## config.mk

```make
export PLATFORM = asap7
export DESIGN_NAME = shared_bus_arbiter
export DESIGN_NICKNAME = d
export VERILOG_FILES = /design/src/rtl/shared_bus_arbiter.sv
export SDC_FILE = /design/constraint.sdc
export NUM_CORES = 1
export LEC_CHECK = 0
export ABC_AREA = 1
export BUFFER_PORTS_ARGS = -buffer_cell BUFx2_ASAP7_75t_R
export CORE_ASPECT_RATIO = 0.6
export CORE_MARGIN = 1
export CORE_UTILIZATION = 61
export CORNER = TC
export DETAILED_ROUTE_END_ITERATION = 16
export GPL_TIMING_DRIVEN = 0
export PLACE_DENSITY = 0.92
export SLEW_MARGIN = 20
export SYNTH_ARGS = -nofsm -noshare
export SYNTH_HDL_FRONTEND = slang
export SYNTH_SLANG_ARGS = --single-unit
export TNS_END_PERCENT = 5
```

## constraint.sdc

```tcl
# times in ps, capacitances in fF
create_clock -name clk -period 390 [get_ports clk]
set_clock_uncertainty 15 [all_clocks]
set_input_delay 0 -clock clk [delete_from_list [all_inputs] [get_ports clk]]
set_output_delay 0 -clock clk [all_outputs]
set_load 1 [all_outputs]
```

## src/rtl/shared_bus_arbiter.sv

```systemverilog
// shared_bus_arbiter
// Two-port round-robin bus arbiter in front of a small shared register-file
// memory. Each core presents request / write-enable / address / write-data.
// The arbiter grants at most one core at a time, and performs that core's
// read (read-before-write) and optional write every granted cycle.
//
// Optional feature: define SHARED_BUS_TIMEOUT_EN to limit a grantee to
// MAX_HOLD consecutive cycles while the other core is requesting.
//
// Ports:
//   clk                  - single clock, posedge
//   reset_in             - synchronous active-high reset
//   req0_in / req1_in    - bus requests
//   we0_in / we1_in      - write enables (only honoured for the grantee)
//   addr0_in / addr1_in  - word addresses
//   wdata0_in/wdata1_in  - write data
//   grant0_out/grant1_out- mutually exclusive grants
//   data_out             - read data from the previous granted cycle
//   data_valid_out       - data_out was produced by a read last cycle
//   owner_out            - index of the last/current grantee
module shared_bus_arbiter #(
  parameter int ADDR_WIDTH = 4,
  parameter int DATA_WIDTH = 8,
  parameter int MAX_HOLD   = 4
) (
  input  logic                  clk,
  input  logic                  reset_in,
  input  logic                  req0_in,
  input  logic                  req1_in,
  input  logic                  we0_in,
  input  logic                  we1_in,
  input  logic [ADDR_WIDTH-1:0] addr0_in,
  input  logic [ADDR_WIDTH-1:0] addr1_in,
  input  logic [DATA_WIDTH-1:0] wdata0_in,
  input  logic [DATA_WIDTH-1:0] wdata1_in,
  output logic                  grant0_out,
  output logic                  grant1_out,
  output logic [DATA_WIDTH-1:0] data_out,
  output logic                  data_valid_out,
  output logic                  owner_out
);

  localparam int DEPTH = 1 << ADDR_WIDTH;

  typedef enum logic [1:0] {
    IDLE   = 2'd0,
    GRANT0 = 2'd1,
    GRANT1 = 2'd2
  } state_t;

  state_t                state_q, state_d;
  logic                  grant0_q, grant1_q;
  logic                  owner_q;
  logic [DATA_WIDTH-1:0] data_q;
  logic                  valid_q;
  logic [DATA_WIDTH-1:0] mem_q [DEPTH];

  // Forced handover condition: only meaningful together with the other request.
  logic timeout_fire;

`ifdef SHARED_BUS_TIMEOUT_EN
  logic [3:0] hold_q;
  assign timeout_fire = (hold_q == 4'(MAX_HOLD - 1));
`else
  assign timeout_fire = 1'b0;
`endif

  // Signals of whichever core currently owns the bus.
  logic                  granted;
  logic                  sel_we;
  logic [ADDR_WIDTH-1:0] sel_addr;
  logic [DATA_WIDTH-1:0] sel_wdata;

  assign granted   = (state_q != IDLE);
  assign sel_we    = (state_q == GRANT1) ? we1_in    : we0_in;
  assign sel_addr  = (state_q == GRANT1) ? addr1_in  : addr0_in;
  assign sel_wdata = (state_q == GRANT1) ? wdata1_in : wdata0_in;

  always_comb begin
    state_d = state_q;
    unique case (state_q)
      IDLE: begin
        // Contended: grant whichever core did not own the bus last.
        if (req0_in && req1_in) state_d = owner_q ? GRANT0 : GRANT1;
        else if (req0_in)       state_d = GRANT0;
        else if (req1_in)       state_d = GRANT1;
      end
      GRANT0: begin
        if (req0_in && !(timeout_fire && req1_in)) state_d = GRANT0;
        else if (req1_in)                          state_d = GRANT1;
        else                                       state_d = IDLE;
      end
      GRANT1: begin
        if (req1_in && !(timeout_fire && req0_in)) state_d = GRANT1;
        else if (req0_in)                          state_d = GRANT0;
        else                                       state_d = IDLE;
      end
      default: state_d = IDLE;
    endcase
  end

  always_ff @(posedge clk) begin
    if (reset_in) begin
      state_q  <= IDLE;
      grant0_q <= 1'b0;
      grant1_q <= 1'b0;
      owner_q  <= 1'b1;  // core 0 wins the first contended arbitration
      data_q   <= '0;
      valid_q  <= 1'b0;
      for (int i = 0; i < DEPTH; i++) mem_q[i] <= '0;
    end else begin
      state_q  <= state_d;
      grant0_q <= (state_d == GRANT0);
      grant1_q <= (state_d == GRANT1);
      if (state_d != IDLE) owner_q <= (state_d == GRANT1);
      // Read samples the array before this edge's write lands: old value.
      if (granted) data_q <= mem_q[sel_addr];
      valid_q <= granted;
      if (granted && sel_we) mem_q[sel_addr] <= sel_wdata;
    end
  end

`ifdef SHARED_BUS_TIMEOUT_EN
  always_ff @(posedge clk) begin
    if (reset_in) begin
      hold_q <= 4'd0;
    end else if (state_d != IDLE && state_d != state_q) begin
      hold_q <= 4'd0;  // fresh grant (from IDLE or handover)
    end else if (granted && hold_q != 4'(MAX_HOLD)) begin
      hold_q <= hold_q + 4'd1;
    end
  end
`endif

  assign grant0_out     = grant0_q;
  assign grant1_out     = grant1_q;
  assign data_out       = data_q;
  assign data_valid_out = valid_q;
  assign owner_out      = owner_q;

endmodule

```

==> flow_summary.ini, run 1 <==
[run_status]
status = finished with violations
violations = negative setup slack

[min_path]
hold-path-cell-count = 8
worst_hold_startpoint = addr0_in[1]
hold_class = input port to flip-flop
hold_end = data_out[1]

[sta]
layout_setup_ws_ps = -8.09
max_slew_margin_pct = 46.1
setup_viol = 60
final.period_utilization_pct = 102
timing.final.crit_period_ps = 398
rsz0062_at_grt = true
maxSlewViolCount = 0
worstMarginPinSlew_ps = 173
clock.fmax_mhz = 2510
hold_violations = 0

[setup_path]
cp_slowest_stage_delay_ps = 52
cp-start-kind = flip-flop
crit_slowest_cell = DFFHQNx1
r2r_slack_ps = -8
worst_r2r_path_depth = 10
crit_type = flip-flop to flip-flop
critical_path.endpoint_type = flip-flop
crit_arrival_ps = 449
required_ps = 441
critPathMaxFanout = 10
r2r-end = mem_q[6][7]
cp_cell_sequence = BUFx6f -> INVx5 -> OAI21x1 -> NAND2x2 -> INVx4 -> NAND2x1 -> NOR2x2 -> NAND2x2 -> NAND2x2 -> OAI22x1
cpLargestDelayFamily = simple AND/OR/NAND/NOR gates
timing.rr.start = state_q[0]
cpMostUsedCell = NAND2x2
worst-path-buf-inv = 3

[power_and_ir_drop]
clock_power_share_pct = 42.8
power.switching_w = 0.000295
power_frac_seq_pct = 42.2
ir_worst_vdd_mv = 3.81
combPwrFrac_pct = 15.0
internal-power_w = 0.000750
p_leak_nw = 103
p_sw_share_pct = 28.2
power.total_w = 0.00104
power_density_nw_per_um2 = 8620

[floorplan]
die_x_um = 18.9
io_pins = 42
placementRows = 37
dieArea_um2 = 229
core_um2 = 168
die_y_um = 12.1
start_util_pct = 62.0

[clock_tree]
cts_tree = done
clkTransAtPathRegs_ps = 15
cts-buffers-inserted = 17
cts.sinks = 140
clock_path_buffers = 2
htree_levels = 4
root_buffer = BUFx4
clock_latency_ps = 86

[logic_synthesis]
synth_area_um2 = 104
ys_types = 22
synth_cells = 686
ys_seq_area_share_pct = 39.2
synth_nets = 716
avgSynthCellArea_um2 = 0.152
ys_seq_elements = 140
yosysWarnings = 1

[placed_design]
place_congestion = 0.635
place_area_um2 = 109
numPortBuffers = 41
dpl.hpwl_um = 1900

[routing]
wl_um = 2760
wl_m4_um = 523
highest_layer = M6
wl_m3_um = 1250
drc = 0
m2Wirelength_um = 952
vias_per_cell = 8.61
firstDrtPassIters = 4
wl_per_cell_um = 3.03
drt_iter0_markers = 143
ant_nets = 0
vias = 7840

[finish]
antenna_cells = 0
drive_gt1_share_pct = 30.2
final_cell_area_um2 = 121
syn2layout_area_growth_pct = 16.5
layout.nets = 856

[grt]
grt_pass1_wl_um = 4120
grt_max_degree = 17
grt_overflow = 0
grt_pass1_vias = 6962
grt_usage_pct = 14.7

[job]
max-cap-violations = 0
-- what timing repair did --
item	CTS	global route
cloned	0	0
setup buffers	1	9
setup endpoints to repair	124	121
pin swaps	4	11
gates resized for setup	9	7
hold buffers	69	1
endpoints found under the hold margin	60	2
-- layout by cell type, fill, tap and decap left out --
master / instances
BUFx2: 152
DFFHQNx1: 140
AOI21x1: 136
OAI22x1: 128
OAI21x1: 78
NAND2x2: 39
NOR2x1: 35
AO21x1: 21
NAND2x1: 19
BUFx10: 18
INVx1: 16
BUFx3: 13
NOR3x1: 8
INVx3: 6
NOR2x2: 4
INVx5: 3
AND2x2: 3
INVx4: 3
BUFx6f: 2
BUFx4: 2
BUFx24: 2
BUFx4f: 2
OR3x1: 1
INVx2: 1
NAND3x2: 1
AO21x2: 1
NAND3x1: 1
AOI211x1: 1
INVx6: 1
-- area by class of cell --
class	count	area, µm²
clock buffers	24	4.96
inverters	24	1.34
clock inverters	6	0.539
flip-flops and latches	140	40.8
fillers	670	46.6
well taps	74	2.16
multi-input cells	476	58.8
repair buffers	121	8.97
plain buffers	46	3.57
-- state kept, by name (all words and copies together) (netlist names) --
signal	flops
mem_q	128
data_out	8
state_q	2
data_valid_out	1
owner_out	1
-- cell usage after synthesis (all sizes together) --
master / number / share of area, %
AO21: 22 / 1.8
AOI211: 1 / 0.17
NOR3: 8 / 1.2
OR3: 1 / 0.084
AOI21: 136 / 15
NOR2: 39 / 3.5
DFFHQN: 140 / 39
BUF: 46 / 3.4
NAND2: 58 / 6.9
OAI21: 78 / 8.7
INV: 24 / 1.2
AND2: 3 / 0.25
NAND3: 2 / 0.31
OAI22: 128 / 18
-- how the worst max path moves through the flow --
stage / from / endpoint / cells after the start
finish: state_q[0] / mem_q[6][7] / 10
floorplan: state_q[0] / mem_q[14][7] / 10
global placement: state_q[1] / mem_q[10][7] / 10
global route: state_q[0] / mem_q[4][2] / 10
CTS: state_q[1] / mem_q[11][7] / 11
detailed placement: state_q[1] / mem_q[10][3] / 10
-- stage by stage --
| stage | std cells | TNS [ps] | hold WS, ps | setup slack, ps | util, % |
|---|---|---|---|---|---|
| final | 911 | -222 | 0.147 | -8.09 | 72.2 |
| after detailed placement | 801 | -832 | 14.3 | -17.6 | 65.1 |
| after global placement | 801 | -503 | 12.7 | -15.9 | 65.1 |
| after floorplan | 686 | 0 | -12.2 | 29.7 | - |
| after CTS | 901 | -5.59 | 0.174 | -1.30 | 71.5 |
| after global routing | 911 | -732 | 1.27 | -14.4 | 72.2 |
-- layer usage --
metal  vias to the layer above  track usage (%)
M1                        2781                -
M2                        4278             34.8
M3                         740             27.1
M4                          37             8.25
M5                           4             2.11
M6                           0                0
M7                           -                0
-- logic make-up after synthesis --
family                 share of synthesized area (%)
DFF                                             39.2
AOI/OAI and AO/OA                               43.9
and+or+nand+nor                                 12.3
buffers and inverters                           4.54
-- worst register-to-register path, delay by kind of cell, from the launching register on --
kind                   cells  stage delay [ps]
and+or+nand+nor            5              191
buffers and inverters      3               76
DFF                        1               52
AOI/OAI and AO/OA          2               45
-- power groups by stage --
stage | Combinational (W) | Clock [W] | Sequential [W]
after floorplan | 0.000105 | 0 | 0.000454
after global placement | 0.000132 | 0 | 0.000455
after detailed placement | 0.000135 | 0 | 0.000455
after CTS | 0.000151 | 0.000446 | 0.000442
after global routing | 0.000160 | 0.000460 | 0.000441
final | 0.000156 | 0.000447 | 0.000441
Note: power is estimated with default switching activity, not from simulation.
==> inputs of run 2 (changes only) <==
--- a/config.mk
+++ b/config.mk
@@ -13,7 +13,7 @@
 export CORNER = TC
 export DETAILED_ROUTE_END_ITERATION = 16
 export GPL_TIMING_DRIVEN = 0
-export PLACE_DENSITY = 0.92
+export PLACE_DENSITY = 0.82
 export SLEW_MARGIN = 20
 export SYNTH_ARGS = -nofsm -noshare
 export SYNTH_HDL_FRONTEND = slang
==> run 2 against run 1 <==
  * The flow still finishes with violations (negative setup slack)
  * Register-to-register slack about the same
  * First-iteration DRC count up 20%
  * Utilization up 0.28 points
  * Die area unchanged
  * Sequential power about the same
  * Clock power up 7.2%
  * Combinational power about the same
  * Hold slack better by 5.1 ps
  * Via count up 1.9%
  * Global-route usage up 0.40 points
  * Critical path type unchanged
  * Largest cell class unchanged
  * Largest power group unchanged
==> flow_summary.ini, run 2 (synthesized netlist as in run 1, its figures left out) <==
[routing]
vias = 7990
wl_um = 2800
vias_per_cell = 8.72
drc = 0
ant_nets = 0
wl_per_cell_um = 3.06
drt_iter0_markers = 172
firstDrtPassIters = 4

[finish]
layout.nets = 859
syn2layout_area_growth_pct = 16.9
mostFrequentLayoutCells = 154 x BUFx2, 140 x DFFHQNx1, 136 x AOI21x1, 128 x OAI22x1, 78 x OAI21x1
largest_register_ff_count = 128
regMostFlops = mem_q
antenna_cells = 0
drive_gt1_share_pct = 30.2
final_common_cell = BUFx2

[grt]
grt_usage_pct = 15.1
grt_pass1_vias = 6919
grt_overflow = 0
grt_pass1_wl_um = 4200
grt_max_degree = 17

[sta]
setup_viol = 68
max_slew_margin_pct = 45.2
hold_violations = 0
maxSlewViolCount = 0
clock.fmax_mhz = 2510
layout_setup_ws_ps = -8.40
rsz0062_at_grt = true
timing.final.crit_period_ps = 398
worstMarginPinSlew_ps = 175
final.period_utilization_pct = 102

[power_and_ir_drop]
p_leak_nw = 104
ir_worst_vdd_mv = 3.36
power.total_w = 0.00108
power_density_nw_per_um2 = 8850

[placed_design]
numPortBuffers = 41
dpl.hpwl_um = 1880
post-place-ws_ps = -20.2
place_congestion = 0.655

[clock_tree]
cts_tree = done
cts-buffers-inserted = 17
clock_path_buffers = 2
root_buffer = BUFx4
clock_latency_ps = 85
clkTransAtPathRegs_ps = 15
htree_levels = 4
cts.sinks = 140

[floorplan]
dieArea_um2 = 229
start_util_pct = 62.0
io_pins = 42
placementRows = 37
die_y_um = 12.1
die_x_um = 18.9
core_um2 = 168

[setup_path]
critical_path.endpoint_type = flip-flop
required_ps = 440
crit_type = flip-flop to flip-flop
cp-start-kind = flip-flop
crit_arrival_ps = 449
critPathMaxFanout = 9
cp_cell_sequence = BUFx3 -> INVx3 -> NAND2x1 -> INVx1 -> NAND2x1 -> NAND2x1 -> NAND2x2 -> INVx4 -> NAND2x2 -> NAND2x2 -> OAI22x1
crit_slowest_cell = DFFHQNx1
cp_slowest_stage_delay_ps = 50

[min_path]
hold_class = input port to flip-flop

[run_status]
status = finished with violations
violations = negative setup slack

[job]
max-cap-violations = 0
## run 2: changes by cell type in the layout (fill, tap and decap cells not counted), moves of 2 or more
cell / previous run / this run
NAND2x1: 19 / 21
BUFx10: 18 / 21
BUFx4f: 2 / 4
BUFx2: 152 / 154
NAND2x2: 39 / 37
## run 2: where the power goes
group          switching (W)  internal (W)
Clock               0.000175      0.000305
Combinational       0.000113     0.0000435
Sequential        0.00000495      0.000436
## run 2: path summary, 6_finish.rpt
kind	cells after the start	slack, ps	from	end
worst max-delay path	11	-8	state_q[1]	mem_q[5][5]
worst min-delay path	7	5	addr0_in[2]	data_out[7]
worst max register to register	11	-8	state_q[1]	mem_q[5][5]
worst min register to register	1	38	mem_q[6][7]	mem_q[6][7]
## run 2: stage by stage
stage                     instances  TNS (ps)  area (µm²)  utilization, %  hold slack [ps]
after floorplan                 686         0         104               -            -12.2
after global placement          801      -718         109            65.1             12.6
after detailed placement        801      -963         109            65.1             13.0
after CTS                       906     -93.8         121            71.9            0.355
after global routing            916     -1193         122            72.5             3.70
final                           916      -232         122            72.5             5.28
## run 2: layout make-up
| type | instances | area, µm² |
|---|---|---|
| sequential | 140 | 40.8 |
| fill | 723 | 46.1 |
| clock inverter | 4 | 0.350 |
| tap | 74 | 2.16 |
| clock buffer | 28 | 5.69 |
| buffer | 46 | 3.54 |
| inverter | 24 | 1.31 |
| timing repair buffer | 124 | 9.20 |
| multi-input combinational | 476 | 58.6 |
## run 2: worst max-delay path, delay by kind of cell (launching register included)
| kind | cells | cell delay [ps] |
|---|---|---|
| AO/OA/AOI/OAI | 1 | 21 |
| AND/OR/NAND/NOR | 6 | 193 |
| flip-flops | 1 | 50 |
| buffers and inverters | 4 | 92 |
## run 2: layer usage
layer | wire (µm) | part of all wire, % | GRT usage (%) | vias up
M1 | - | - | - | 2790
M2 | 1060 | 38 | 38.6 | 4441
M3 | 1240 | 44 | 27.4 | 706
M4 | 464 | 17 | 5.91 | 53
M5 | 32 | 1.1 | 2.07 | 0
M6 | 0 | 0 | 0 | 0
M7 | 0 | 0 | 0 | -
## run 2: timing repair
item	in CTS	in global routing
endpoints found under the setup margin	120	121
gates cloned	0	0
resized for setup	6	4
hold buffers	72	0
pin swaps	11	8
hold endpoints to repair	60	0
setup buffers	1	10
==> inputs of run 3 (changes only) <==
--- a/config.mk
+++ b/config.mk
@@ -7,13 +7,15 @@
 export LEC_CHECK = 0
 export ABC_AREA = 1
 export BUFFER_PORTS_ARGS = -buffer_cell BUFx2_ASAP7_75t_R
+export CAP_MARGIN = 20
 export CORE_ASPECT_RATIO = 0.6
 export CORE_MARGIN = 1
-export CORE_UTILIZATION = 61
+export CORE_UTILIZATION = 63
 export CORNER = TC
+export CTS_BUF_LIST = BUFx8_ASAP7_75t_R
 export DETAILED_ROUTE_END_ITERATION = 16
 export GPL_TIMING_DRIVEN = 0
-export PLACE_DENSITY = 0.82
+export PLACE_DENSITY = 0.84
 export SLEW_MARGIN = 20
 export SYNTH_ARGS = -nofsm -noshare
 export SYNTH_HDL_FRONTEND = slang
==> constraint.sdc (replaced) <==
# times in ps, capacitances in fF
create_clock -name clk -period 390 [get_ports clk]
set_clock_uncertainty 15 [all_clocks]
set_input_delay 39 -clock clk [delete_from_list [all_inputs] [get_ports clk]]
set_output_delay 39 -clock clk [all_outputs]
set_load 1 [all_outputs]
==> run 3 against run 2 <==
  * The flow still finishes with violations (negative setup slack)
  * Register-to-register slack lost 8 ps
  * Global-route usage fell by 0.64 points
  * Wire length shrank 8.7%
  * Die area down 2.7%
  * Utilization decreased by 0.75 points
  * Combinational power shrank 10%
  * Sequential power barely moved
  * Maximum frequency is 1.9% lower
  * Largest cell class unchanged
  * Highest routed layer is now M7
==> flow_summary.ini, run 3 (synthesized netlist as in run 1, its figures left out) <==
[run_status]
status = finished with violations
violations = negative setup slack

[floorplan]
start_util_pct = 64.8
die_y_um = 12.0
io_pins = 42
core_um2 = 161
placementRows = 36
dieArea_um2 = 222
die_x_um = 18.6

[setup_path]
r2r_slack_ps = -16
critPathMaxFanout = 10
required_ps = 421
cp_slowest_stage_delay_ps = 54
crit_arrival_ps = 437
worst_r2r_path_depth = 10
cpMostUsedCell = NAND2x2
timing.rr.start = state_q[0]
crit_end = mem_q[8][7]
crit_type = flip-flop to flip-flop
crit_path_start = state_q[0]
r2r-end = mem_q[8][7]
crit_slowest_cell = DFFHQNx1
critical_path.endpoint_type = flip-flop
cp_cell_sequence = BUFx6f -> INVx5 -> OAI21x1 -> NAND2x2 -> INVx4 -> NAND2x1 -> NOR2x2 -> NAND2x2 -> NAND2x2 -> OAI22x1
cp-start-kind = flip-flop

[finish]
final_cell_area_um2 = 115
syn2layout_area_growth_pct = 10.8
mostFrequentLayoutCells = 140 x DFFHQNx1, 136 x AOI21x1, 128 x OAI22x1, 86 x BUFx2, 78 x OAI21x1
utilization_pct = 71.8
antenna_cells = 0
largest_register_ff_count = 128
drive_gt1_share_pct = 24.4
final_common_cell = DFFHQNx1
layout.nets = 798
regMostFlops = mem_q
nFillCells = 721

[routing]
wl_m4_um = 470
vias = 7536
drc = 0
firstDrtPassIters = 4
drt_iter0_markers = 120
wl_um = 2560
m2Wirelength_um = 954
ant_nets = 0
wl_per_cell_um = 3.01
wl_m3_um = 1090
vias_per_cell = 8.86

[sta]
max_slew_margin_pct = 46.0
layout_setup_ws_ps = -16.2
holdWs_ps = 6.42
maxSlewViolCount = 0
rsz0062_at_grt = true
worstMarginPinSlew_ps = 173
setup_viol = 84
fin_setup_tns_ps = -672
hold_violations = 0
final.period_utilization_pct = 104
clock.fmax_mhz = 2460
timing.final.crit_period_ps = 406

[power_and_ir_drop]
power.switching_w = 0.000280
clock_power_share_pct = 36.7
internal-power_w = 0.000636
p_leak_nw = 97.2
power_frac_seq_pct = 48.1
p_sw_share_pct = 30.5
combPwrFrac_pct = 15.3
power_density_nw_per_um2 = 7950
ir_worst_vdd_mv = 5.79

[grt]
grt_pass1_vias = 6442
grt_max_degree = 17
grt_overflow = 0
grt_pass1_wl_um = 3810
grt_usage_pct = 14.5

[clock_tree]
clock_latency_ps = 65
cts.sinks = 140
cts-buffers-inserted = 17
htree_levels = 4
clock_path_buffers = 2
root_buffer = BUFx8
clkTransAtPathRegs_ps = 16
cts_tree = done

[job]
max-cap-violations = 0

[min_path]
hold_class = input port to flip-flop

[placed_design]
place_congestion = 0.659
place_area_um2 = 109
dpl.hpwl_um = 1880
numPortBuffers = 41
-- run 3: repair_timing --
action / CTS / global route
endpoints found under the setup margin: 123 / 123
hold buffers: 4 / 0
cloned: 0 / 0
setup buffers: 1 / 17
hold endpoints to repair: 4 / 0
resized for setup: 3 / 5
pin swaps: 8 / 9
-- run 3: final cells by class --
type | instances | area (µm²) | share of cell area [%]
Sequential cell | 140 | 40.8 | 35.4
Tap cell | 72 | 2.10 | 1.82
Buffer | 46 | 3.50 | 3.04
Clock buffer | 18 | 3.15 | 2.73
Inverter | 24 | 1.31 | 1.14
Timing Repair Buffer | 63 | 4.86 | 4.21
Multi-Input combinational cell | 476 | 58.6 | 50.8
Clock inverter | 12 | 0.933 | 0.810
-- run 3: power groups by stage --
| stage | Combinational (W) | Clock (W) | Sequential [W] |
|---|---|---|---|
| 6_report | 0.000140 | 0.000336 | 0.000440 |
| 5_1_grt | 0.000143 | 0.000349 | 0.000440 |
| 4_1_cts | 0.000137 | 0.000335 | 0.000441 |
| 3_5_place_dp | 0.000135 | 0 | 0.000455 |
| 3_3_place_gp | 0.000134 | 0 | 0.000455 |
| 2_1_floorplan | 0.000105 | 0 | 0.000454 |
-- run 3: worst min path at each step --
stage                      from           to  cells past startpoint
floorplan               req1_in   state_q[1]                      2
global placement    mem_q[7][1]  mem_q[7][1]                      1
detailed placement  mem_q[4][5]  mem_q[4][5]                      1
CTS                    reset_in  data_out[0]                      4
global route           reset_in  data_out[0]                      4
finish                 reset_in  data_out[0]                      4
-- run 3: critical path, delay by kind of cell (launching register included) --
kind	cells	cell delay (ps)
AO/OA/AOI/OAI	2	44
buffers and inverters	3	71
flip-flops	1	54
AND/OR/NAND/NOR	5	189
-- run 3: per-layer routing --
layer  track usage, %  up-vias  share of wire (%)
M7                  0        -              0.039
M6                  0        2                  0
M5               3.04        2                1.5
M4               6.56       46                 18
M3               24.8      664                 43
M2               36.9     4156                 37
M1                  -     2666                  -
-- run 3: stage by stage --
stage | cells | setup WS (ps) | power, W
3_3_place_gp | 799 | -16.0 | 0.000588
5_1_grt | 851 | -20.7 | 0.000933
4_1_cts | 834 | -12.3 | 0.000912
3_5_place_dp | 799 | -23.1 | 0.000590
6_report | 851 | -16.2 | 0.000916
2_1_floorplan | 686 | 29.7 | 0.000560
